<file path="config.mk">
export PLATFORM = asap7
export DESIGN_NAME = inst_fetch_ctrl
export DESIGN_NICKNAME = d
export VERILOG_FILES = /design/src/rtl/inst_fetch_ctrl_pkg.sv /design/src/rtl/inst_fetch_fifo.sv /design/src/rtl/inst_fetch_ctrl.sv
export SDC_FILE = /design/constraint.sdc
export NUM_CORES = 1
export LEC_CHECK = 0
export BUFFER_PORTS_ARGS = -buffer_cell BUFx2_ASAP7_75t_R
export CORE_MARGIN = 1
export CORE_UTILIZATION = 42
export CORNER = TC
export CTS_BUF_LIST = BUFx4_ASAP7_75t_R BUFx8_ASAP7_75t_R
export DETAILED_ROUTE_END_ITERATION = 8
export PLACE_DENSITY_LB_ADDON = 0.12
export SYNTH_ARGS = -nofsm -noshare
export SYNTH_HDL_FRONTEND = slang
export SYNTH_SLANG_ARGS = --single-unit
</file>
<file path="constraint.sdc">
# times in ps, capacitances in fF
create_clock -name iClk -period 1350 [get_ports iClk]
set_input_delay 135 -clock iClk [delete_from_list [all_inputs] [get_ports iClk]]
set_output_delay 135 -clock iClk [all_outputs]
set_load 2 [all_outputs]
</file>
<file path="src/rtl/inst_fetch_ctrl_pkg.sv">
// Shared types for the instruction fetch sequencer.
//   cXLEN         : data/address width
//   fetch_state_t : fetch FSM states
//   fetch_entry_t : one buffered instruction together with its PC
package inst_fetch_ctrl_pkg;
  localparam int cXLEN = 32;

  typedef enum logic [1:0] {IDLE, FETCH, DRAIN} fetch_state_t;

  typedef struct packed {
    logic [cXLEN-1:0] pc;
    logic [cXLEN-1:0] inst;
  } fetch_entry_t;
endpackage

</file>
<file path="src/rtl/inst_fetch_fifo.sv">
// cDEPTH-entry synchronous FIFO of fetch_entry_t.
//   iClk/iRst : clock, synchronous active-low reset
//   push/pop  : write wdata / advance head (ignored when full / empty)
//   clear     : empty the FIFO (wins over push/pop)
//   rdata     : head entry; full/empty/count : occupancy
module inst_fetch_fifo
  import inst_fetch_ctrl_pkg::*;
#(
  parameter int cDEPTH = 4
) (
  input  logic                  iClk,
  input  logic                  iRst,
  input  logic                  push,
  input  logic                  pop,
  input  logic                  clear,
  input  fetch_entry_t          wdata,
  output fetch_entry_t          rdata,
  output logic                  full,
  output logic                  empty,
  output logic [$clog2(cDEPTH):0] count
);
  localparam int PW = $clog2(cDEPTH);
  localparam logic [PW:0] cFULL = (PW+1)'(cDEPTH);

  fetch_entry_t    mem_q [cDEPTH];
  fetch_entry_t    mem_d [cDEPTH];
  logic [PW-1:0]   wr_ptr_q, wr_ptr_d, rd_ptr_q, rd_ptr_d;
  logic [PW:0]     cnt_q, cnt_d;
  logic            do_push, do_pop;

  always_comb begin
    do_pop   = pop && (cnt_q != '0);
    // a push into a full FIFO is fine when the head leaves in the same cycle
    do_push  = push && ((cnt_q != cFULL) || do_pop);
    mem_d    = mem_q;
    wr_ptr_d = wr_ptr_q;
    rd_ptr_d = rd_ptr_q;
    cnt_d    = cnt_q;
    if (clear) begin
      wr_ptr_d = '0;
      rd_ptr_d = '0;
      cnt_d    = '0;
    end else begin
      if (do_push) begin
        mem_d[wr_ptr_q] = wdata;
        wr_ptr_d        = wr_ptr_q + 1'b1;
      end
      if (do_pop) rd_ptr_d = rd_ptr_q + 1'b1;
      case ({do_push, do_pop})
        2'b10:   cnt_d = cnt_q + 1'b1;
        2'b01:   cnt_d = cnt_q - 1'b1;
        default: cnt_d = cnt_q;
      endcase
    end
  end

  always_ff @(posedge iClk) begin
    if (!iRst) begin
      for (int i = 0; i < cDEPTH; i++) mem_q[i] <= '0;
      wr_ptr_q <= '0;
      rd_ptr_q <= '0;
      cnt_q    <= '0;
    end else begin
      mem_q    <= mem_d;
      wr_ptr_q <= wr_ptr_d;
      rd_ptr_q <= rd_ptr_d;
      cnt_q    <= cnt_d;
    end
  end

  assign rdata = mem_q[rd_ptr_q];
  assign full  = (cnt_q == cFULL);
  assign empty = (cnt_q == '0);
  assign count = cnt_q;
endmodule

</file>
<file path="src/rtl/inst_fetch_ctrl.sv">
// Fetch sequencer: owns the PC, issues in-order imem requests, buffers
// returned words with their PC and hands them to the decoder.
//   iClk, iRst                 : clock, synchronous active-low reset
//   oImemReq/oImemAddr/iImemGnt: request handshake to imem
//   iImemValid/iImemData       : in-order imem responses
//   iBranchTkn/iBranchPC       : redirect from execute
//   iStall                     : decoder back-pressure
//   oInst/oCurPC/oInstVld      : instruction to decoder
//   oFlushPipe                 : one-cycle flush after each redirect
module inst_fetch_ctrl
  import inst_fetch_ctrl_pkg::*;
#(
  parameter logic [cXLEN-1:0] cRESETPC = '0,
  parameter int               cDEPTH   = 4,
  parameter int               cMAXOUT  = 3
) (
  input  logic             iClk,
  input  logic             iRst,
  output logic             oImemReq,
  output logic [cXLEN-1:0] oImemAddr,
  input  logic             iImemGnt,
  input  logic             iImemValid,
  input  logic [cXLEN-1:0] iImemData,
  input  logic             iBranchTkn,
  input  logic [cXLEN-1:0] iBranchPC,
  input  logic             iStall,
  output logic [cXLEN-1:0] oInst,
  output logic [cXLEN-1:0] oCurPC,
  output logic             oInstVld,
  output logic             oFlushPipe
);
  localparam int CW = $clog2(cDEPTH) + 1;
  localparam int SW = CW + 2;
  localparam logic [CW-1:0]    cDEPTH_C  = CW'(cDEPTH);
  localparam logic [CW-1:0]    cMAXOUT_C = CW'(cMAXOUT);
  localparam logic [cXLEN-1:0] cINC      = cXLEN'(4);

  fetch_state_t     state_q, state_d;
  logic [cXLEN-1:0] req_pc_q, req_pc_d, resp_pc_q, resp_pc_d;
  logic [CW-1:0]    outst_q, outst_d, drop_q, drop_d;
  // Responses still owed for requests issued before the last reset. They
  // arrive ahead of any post-reset response and are silently consumed.
  logic [SW-1:0]    stale_q, stale_d, stale_rst;
  logic             flush_q, flush_d;

  logic             req, fire, rsp_stale, rsp_live, rsp_keep, redirect;
  logic [CW-1:0]    outst_nxt;
  logic [CW:0]      in_use;
  logic             push, pop, clear, fifo_full, fifo_empty;
  logic [CW-1:0]    fifo_cnt;
  fetch_entry_t     head, wentry;

  always_comb begin
    in_use    = {1'b0, fifo_cnt} + {1'b0, outst_q};
    req       = (state_q != IDLE) && (outst_q < cMAXOUT_C) &&
                (in_use < {1'b0, cDEPTH_C}) && !fifo_full;
    fire      = req && iImemGnt;
    rsp_stale = iImemValid && (stale_q != '0);
    rsp_live  = iImemValid && (stale_q == '0);
    rsp_keep  = rsp_live && (drop_q == '0);
    outst_nxt = outst_q + CW'(fire) - CW'(rsp_live);
    redirect  = iBranchTkn && (state_q != IDLE);

    req_pc_d  = fire ? req_pc_q + cINC : req_pc_q;
    resp_pc_d = rsp_keep ? resp_pc_q + cINC : resp_pc_q;
    drop_d    = drop_q - CW'(rsp_live && (drop_q != '0));
    outst_d   = outst_nxt;
    stale_d   = stale_q - SW'(rsp_stale);
    stale_rst = stale_d + SW'(outst_nxt);
    flush_d   = 1'b0;
    push      = rsp_keep;
    pop       = !fifo_empty && !iStall;
    clear     = 1'b0;
    wentry    = '{pc: resp_pc_q, inst: iImemData};

    if (redirect) begin
      // everything still in flight (including a same-cycle grant) is stale
      req_pc_d  = iBranchPC;
      resp_pc_d = iBranchPC;
      drop_d    = outst_nxt;
      flush_d   = 1'b1;
      push      = 1'b0;
      pop       = 1'b0;
      clear     = 1'b1;
    end

    state_d = state_q;
    case (state_q)
      IDLE:    state_d = FETCH;
      FETCH:   if (redirect && drop_d != '0) state_d = DRAIN;
      DRAIN:   if (drop_d == '0) state_d = FETCH;
      default: state_d = IDLE;
    endcase
  end

  always_ff @(posedge iClk) begin
    if (!iRst) begin
      state_q   <= IDLE;
      req_pc_q  <= cRESETPC;
      resp_pc_q <= cRESETPC;
      outst_q   <= '0;
      drop_q    <= '0;
      flush_q   <= 1'b0;
      stale_q   <= stale_rst;
    end else begin
      state_q   <= state_d;
      req_pc_q  <= req_pc_d;
      resp_pc_q <= resp_pc_d;
      outst_q   <= outst_d;
      drop_q    <= drop_d;
      flush_q   <= flush_d;
      stale_q   <= stale_d;
    end
  end

  inst_fetch_fifo #(.cDEPTH(cDEPTH)) u_fifo (
    .iClk  (iClk),
    .iRst  (iRst),
    .push  (push),
    .pop   (pop),
    .clear (clear),
    .wdata (wentry),
    .rdata (head),
    .full  (fifo_full),
    .empty (fifo_empty),
    .count (fifo_cnt)
  );

  assign oImemReq   = req;
  assign oImemAddr  = req_pc_q;
  assign oInstVld   = !fifo_empty;
  assign oInst      = fifo_empty ? '0 : head.inst;
  assign oCurPC     = fifo_empty ? '0 : head.pc;
  assign oFlushPipe = flush_q;
endmodule
</file>
-- Yosys cells after proc, flatten, opt, wreduce, memory -nomap -nowiden
Cells that the tools add are included.
- add/subtract/negate cells: 12
- $mul: 0
- divide/modulo/power cells: 0
- $lt $le $gt $ge: 5
- eq/ne operators: 8
- shift-type cells: 0
- multiplexer cells: 21
- bitwise operators: 4
- reduce and logical (&&, ||, !) cells: 34
- operator list (kind ; count):
    256-bit bitwise mux ; 1
    32-bit two-way mux ; 6
    64-bit two-way mux ; 3
    64-bit binary-select mux with 2-bit select ; 1
    64-bit demux with 2-bit select ; 1
    32-bit by 3-bit adder with 32-bit output (second input constant) ; 2
    1-bit logical AND ; 14
    3-bit zero test ; 3
    3-bit nonzero test ; 3
    2-bit nonzero test ; 4
    3-bit >= comparator (second input constant) ; 2
    2-bit inverter with 3-bit output ; 2
    2-bit case mux with 3 select lines ; 1
    3-bit case mux with 2 select lines ; 1
    3-bit by 1-bit subtractor with 3-bit output ; 2
    5-bit by 3-bit adder with 5-bit output ; 1
    5-bit zero test ; 1
    5-bit two-way mux ; 1
    5-bit nonzero test ; 1
    5-bit by 1-bit subtractor with 5-bit output ; 1
    2-bit by 1-bit adder with 2-bit output (second input constant) ; 2
    3-bit by 3-bit adder with 4-bit output ; 1
    2-bit by 1-bit == test with 1-bit output (second input constant) ; 2
    2-bit == test (second input constant) ; 2
    other kinds (18) ; 26
- bits in registers: 341
- latch bits: 0
- bits in writable memories: 0
- memory bits (read-only): 0
- input bits: 70
- output and inout port bits: 99
- logic and storage cells: 102
- memories: 0

-- Depth between registers and ports, before layout
Gate-level depths: netlist (run 1).
- depth in word-level cells: 12
- mapped depth: 14
- depth with buffers taken out: 12

-- Cells and area by module
From an unflattened synthesis (run 1), not the netlist that was laid out.
- cell total of the unflattened synthesis: 2197
- area total of the unflattened synthesis: 261.565 um^2
- modules (own cells, without submodules) (module ; times used ; cells each ; area each (um^2) ; sequential area each (um^2)):
    inst_fetch_fifo ; 1 ; 1559 ; 187.193 ; 76.691
    inst_fetch_ctrl ; 1 ; 638 ; 74.373 ; 22.162

-- Worst setup path before layout (run 1)
No wires, ideal clock.
- path kind: input to register
- from: in iImemGnt
- to: reg stale_q[4]
- library setup time: 5.4 ps
- arrival time: 486.1 ps
- data required time: 1344.6 ps
- setup slack: 858.5 ps
- stages on the path: 11
- buffers on the path: 0
- cells stage by stage: AND5x1 AND2x2 NAND2x1 AOI21x1 FAx1 INVx1 FAx1 MAJx2 OR2x2 OR4x1 AND3x1
- word-level cells in the longest chain between the ends: 5
- RTL lines (element ; line ; text):
    start: declaration ; inst_fetch_ctrl.sv:21 ; input logic iImemGnt,
    1-bit logical AND ; inst_fetch_ctrl.sv:57 ; fire = req && iImemGnt;
    3-bit by 1-bit adder with 3-bit output ; inst_fetch_ctrl.sv:61 ; outst_nxt = outst_q + CW'(fire) - CW'(rsp_live);
    3-bit by 1-bit subtractor with 3-bit output ; inst_fetch_ctrl.sv:61 ;
    named net outst_d[1] ; inst_fetch_ctrl.sv:40 ; logic [CW-1:0] outst_q, outst_d, drop_q, drop_d;
    5-bit by 3-bit adder with 5-bit output ; inst_fetch_ctrl.sv:69 ; stale_rst = stale_d + SW'(outst_nxt);
    5-bit two-way mux ; inst_fetch_ctrl.sv:97 ; if (!iRst) begin
    end signal: assignment ; inst_fetch_ctrl.sv:104 ; stale_q <= stale_rst;
    end signal: assignment ; inst_fetch_ctrl.sv:112 ; stale_q <= stale_d;
    end: declaration ; inst_fetch_ctrl.sv:43 ; logic [SW-1:0] stale_q, stale_d, stale_rst;
The timed path passes the listed nets, and every way through them passes these cells.
A chain may end at the register's enable or synchronous reset.

-- Worst setup path in the final report (run 1)
- from: reg u_fifo.rd_ptr_q[0]
- to: out oInst[22]
- word-level cells in the longest chain between the ends: 5
- RTL lines (element ; line ; text):
    start: declaration ; inst_fetch_fifo.sv:27 ; logic [PW-1:0] wr_ptr_q, wr_ptr_d, rd_ptr_q, rd_ptr_d;
    start signal: assignment ; inst_fetch_fifo.sv:66 ; rd_ptr_q <= rd_ptr_d;
    2-bit inverter with 3-bit output (not written as such) ; inst_fetch_fifo.sv:71 ; assign rdata = mem_q[rd_ptr_q];
    64-bit binary-select mux with 2-bit select ; inst_fetch_fifo.sv:71 ;
    64-bit two-way mux (not written as such) (2 in a row) ; inst_fetch_fifo.sv:71 ;
    32-bit two-way mux ; inst_fetch_ctrl.sv:132 ; assign oInst = fifo_empty ? '0 : head.inst;
    end: declaration ; inst_fetch_ctrl.sv:27 ; output logic [cXLEN-1:0] oInst,
No other way between the ends. The select of a mux whose other input is x is not followed.

==> metrics, run 1 <==
clk slew on worst S/H paths 16 ps; Port Buf Inserts 168; routed length on M4 391 um; most common cell in the netlist NAND2x1; Pins Over Slew Limit 31; Final Non-Filler Cells 2207; Mapped Area 248 um2; Min-Delay Path Class primary input to flop; Startpoint Class flop; Max-Cap Viols 0; drt pass-1 iters 4; DP Worst Slack 705 ps; maximum fanout along the worst path 70; via/cell ratio 7.94; clock sinks 339; kind of critical path flop to primary output; first-pass GRT wire length 8.37 mm; post-synthesis sequential area ratio 0.398; Post-Syn Instances 1949; critical path arrival 598 ps; Post-CTS Setup Bufs 0; pin count of the biggest net entering global routing 129; crit-path max cell delay 142 ps; final hold viol count 0; drc violations 0; ys async rst share 0; post-route ant nets 0; top cells by area, synth DFFHQNx1 (40%), OA211x2 (19%), NAND2x1 (15%); Yosys reg bits 339; die width 26.3 um; vias in the first global route 15.8k; RSZ-0062 raised after global routing no; syn_nets 2021; CTS Buf Count 43; CTS Buffer Depth 3; fin crit period 733 ps; Antenna diodes 0; Detailed Place HPWL 3.27 mm; ys flop type DFFHQNx1; Max H-tree Level 2; Filler Cells Inserted 2920; clock skew 5.87 ps; DRT Wirelength 5.44 mm; post-route cell area 265 um2; Die Area 692 um2; placed cell count 2139; Yosys top cell area share 0.398; clock root cell BUFx8; CP Data Required Time 1215 ps; Power Dens Cells 2930 nW/um2; Max-slew headroom -0.0489; Syn. warnings 1; Worst setup EP type primary output; drt wl/cell 2.46 um; Skew-Pair Late Insertion Delay 85 ps; RD Place Congestion 0.538; Layout area overhead 6.71%; core area 583 um2; 1st-iter DRT viols 411; list of most frequent post-synthesis cells NAND2x1 (413), OA211x2 (400), DFFHQNx1 (339); fin util 0.454; CP Cell Sequence BUFx3 > BUFx3 > NAND2x1 > OA211x2 > OA21x2 > BUFx2; failing checks slew limit; Total GRT Usage 0.0920; post-CTS sizing 0; VDD IR-drop max 758 uV; routed wl M3 2.58 mm; Initial Utilization 0.426; post-synthesis area per instance 0.127 um2; grt ovf 0; largest area contributor in the netlist DFFHQNx1; count of cell types in the netlist 37; CP max-delay cell DFFHQNx3; Final setup viols 0; share of layout cells above drive strength 1 0.414; wire length on M2 2.35 mm; Die Y 26.3 um; measured slew at the worst slew-check pin 336 ps; fmax 1360 MHz; CTS tree done; DR top layer M6; dpl cell area 255 um2; worst hold slack 73.4 ps; I/O pins 169; Static Leakage 266 nW; Rows 89; Tcrit/Tclk final 0.543; outcome finished, violations left; total negative slack 0 ps; worst setup slack after layout 617 ps; routed vias 17.5k; Nets 2078; hold buffers post-CTS 0; power after layout 777 uW; critical path's most frequent cell BUFx3
==> layer usage <==
metal	global-route usage	vias to the layer above
M3	0.181	794
M5	0.0163	2
M1	-	6805
M6	0	0
M4	0.0247	145
M2	0.226	9786
M7	0	-
==> state kept, by name (all words and copies together) (netlist names) <==
register         count
u_fifo.mem_q       256
oImemAddr           31
resp_pc_q           31
stale_q              5
drop_q               3
outst_q              3
u_fifo.count         3
state_q              2
u_fifo.rd_ptr_q      2
u_fifo.wr_ptr_q      2
oFlushPipe           1
==> final cells by class <==
type                            count  area [um2]  area share
Clock buffer                       61        9.72      0.0367
Tap cell                          178        5.19      0.0196
Timing Repair Buffer              184        13.9      0.0526
Clock inverter                      7       0.423     0.00160
Multi-Input combinational cell   1226         127       0.481
Inverter                          212        9.29      0.0351
Sequential cell                   339        98.9       0.374
==> cell usage in the layout (no fill, tap or decap), types with 12 or more instances in the layout <==
cell / n
AND3x1: 43
OAI21x1: 12
OA211x2: 400
BUFx3: 13
OR3x1: 34
OR4x1: 22
OA21x2: 88
DFFHQNx1: 337
AND2x2: 31
BUFx4: 13
INVx1: 211
NAND2x1: 413
AO21x1: 42
XNOR2x2: 40
OR5x1: 15
BUFx2: 167
BUFx8: 48
==> cells by family (layout without fill, tap and decap cells) <==
logic type	after synthesis	in the layout	synth area share
AND/OR/NAND/NOR	607	607	0.221
buffers and inverters	384	464	0.0885
flip-flops	339	339	0.398
adder cells (fa/ha/maj)	3	3	0.00217
XOR/XNOR	46	46	0.0299
AO/OA/AOI/OAI	570	570	0.260
==> path summary, 6_finish.rpt <==
kind	start	end	slack (ps)	cells past startpoint
worst max-delay path	u_fifo.rd_ptr_q[0]	oInst[22]	617	6
worst min-delay path	iBranchPC[12]	resp_pc_q[12]	73	2
worst min register to register	u_fifo.wr_ptr_q[0]	u_fifo.wr_ptr_q[0]	77	2
worst max register to register	state_q[0]	stale_q[4]	813	13
==> power breakdown <==
group / internal, mW / leakage, nW / switching [mW]
Combinational: 0.0866 / 178 / 0.0906
Clock: 0.138 / 13.4 / 0.107
Sequential: 0.334 / 74.7 / 0.0207
Total: 0.559 / 266 / 0.218
==> critical path, delay by kind of cell (launching register included) <==
| family | cells | cell delay, ps |
|---|---|---|
| compound gates | 2 | 70 |
| simple gates | 1 | 18 |
| buf+inv | 3 | 223 |
| flops | 1 | 142 |
No activity file was read; power rests on OpenSTA's default activity.
==> run 2, diff against run 1 <==
- clock period: 1350 -> 613 ps (I/O delays scaled with it)
==> metrics, run 2 (synthesis results as in run 1) <==
outcome finished, final reports clean; Power Dens Cells 6630 nW/um2; routed length on M4 429 um; CTS Buf Count 44; kind of critical path flop to primary output; DP Worst Slack 119 ps; maximum fanout along the worst path 86; largest reg by FF count u_fifo.mem_q; Tcrit/Tclk final 0.862; dpl cell area 256 um2; grt ovf 0; total negative slack 0 ps; flop-to-flop setup slack 116 ps; R2R Path End stale_q[4]; commonest non-fill, non-tap cell in the layout NAND2x1; Static Leakage 274 nW; 1st-iter DRT viols 510; post-route cell area 269 um2; Antenna diodes 0; Layout area overhead 8.36%; drc violations 0; worst setup path end oCurPC[1]; Final Non-Filler Cells 2231; drt pass-1 iters 6; power after layout 1.78 mW; worst setup slack after layout 84.6 ps; Detailed Place HPWL 3.28 mm; final hold viol count 0; CTS Buffer Depth 3; CTS tree done; drt wl/cell 2.45 um; Reg-to-Reg Start u_fifo.count[1]; vias in the first global route 15.9k; I/O pins 169; Pins Over Slew Limit 0; RSZ-0062 raised after global routing no; Nets 2092; Multi-input gate area 127 um2; DRT Wirelength 5.47 mm; first-pass GRT wire length 8.43 mm; R2R depth 12; Min-Delay Path Class primary input to flop; fin util 0.461; Max H-tree Level 2; Seq. cell area 98.9 um2; Skew-Pair Late Insertion Delay 87 ps; max reg flops 256; Worst setup EP type primary output; wire length on M2 2.37 mm; clock root cell BUFx8; fmax 1890 MHz; Post-CTS Setup Bufs 0; measured slew at the worst slew-check pin 244 ps; CP Data Required Time 552 ps; Initial Utilization 0.426; Die Area 692 um2; placed cell count 2145; pin count of the biggest net entering global routing 129; Startpoint Class flop; share of layout cells above drive strength 1 0.421; die width 26.3 um; clock skew 6.12 ps; post-route ant nets 0; Filler Cells Inserted 2929; fin crit period 528 ps; clock sinks 339; Port Buf Inserts 168; routed vias 17.7k; VDD IR-drop max 1840 uV; Total GRT Usage 0.0925; via/cell ratio 7.95; Final setup viols 0; Die Y 26.3 um; Rows 89; routed wl M3 2.53 mm; crit path launch u_fifo.rd_ptr_q[0]; critical path arrival 467 ps; RD Place Congestion 0.542; clk slew on worst S/H paths 14 ps; most frequent cells in the layout NAND2x1 (413), OA211x2 (400), DFFHQNx1 (337); Max-slew headroom 0.236; Max-Cap Viols 0; worst hold slack 8.51 ps; core area 583 um2
run 2: cell count changes in the layout (fill, tap and decap cells not counted), sizes merged:
cell,change
BUF,+26
INV,-2
run 2: repair_timing:
action / in CTS / in global routing
hold buffers: 7 / 0
endpoints found under the hold margin: 11 / 0
resized for setup: 0 / 0
run 2: layer usage:
layer  global-route usage  vias to the layer above  part of all wire
M7                      0                        -                 0
M6                      0                        0                 0
M5                 0.0208                        0             0.027
M4                 0.0215                      164             0.078
M3                  0.177                      933              0.46
M2                  0.233                     9794              0.43
M1                      -                     6842                 -
run 2: worst min path at each step:
stage                            start                  to  cells after the start
detailed placement  u_fifo.wr_ptr_q[0]  u_fifo.wr_ptr_q[0]                      2
floorplan                 iBranchPC[5]        oImemAddr[5]                      1
finish                   iBranchPC[18]       oImemAddr[18]                      2
CTS                      iBranchPC[18]       oImemAddr[18]                      2
global placement    u_fifo.wr_ptr_q[0]  u_fifo.wr_ptr_q[0]                      2
global route             iBranchPC[18]       oImemAddr[18]                      2
run 2: cell type report:
class / instances / area share
clock buffers: 74 / 0.0435
clock inverters: 5 / 0.00125
well taps: 178 / 0.0193
flip-flops and latches: 339 / 0.368
repair buffers: 197 / 0.0600
inverters: 212 / 0.0345
multi-input cells: 1226 / 0.474
run 2: where the power goes:
part	internal, mW	switching (mW)	total [mW]
Combinational	0.192	0.203	0.395
Clock	0.364	0.242	0.606
Sequential	0.735	0.0446	0.780
run 2: critical path: stages (launching register included):
cell and delay [ps]:
DFFHQNx3 119, BUFx24 65, OA211x2 71, OA21x2 28
BUFx2 23
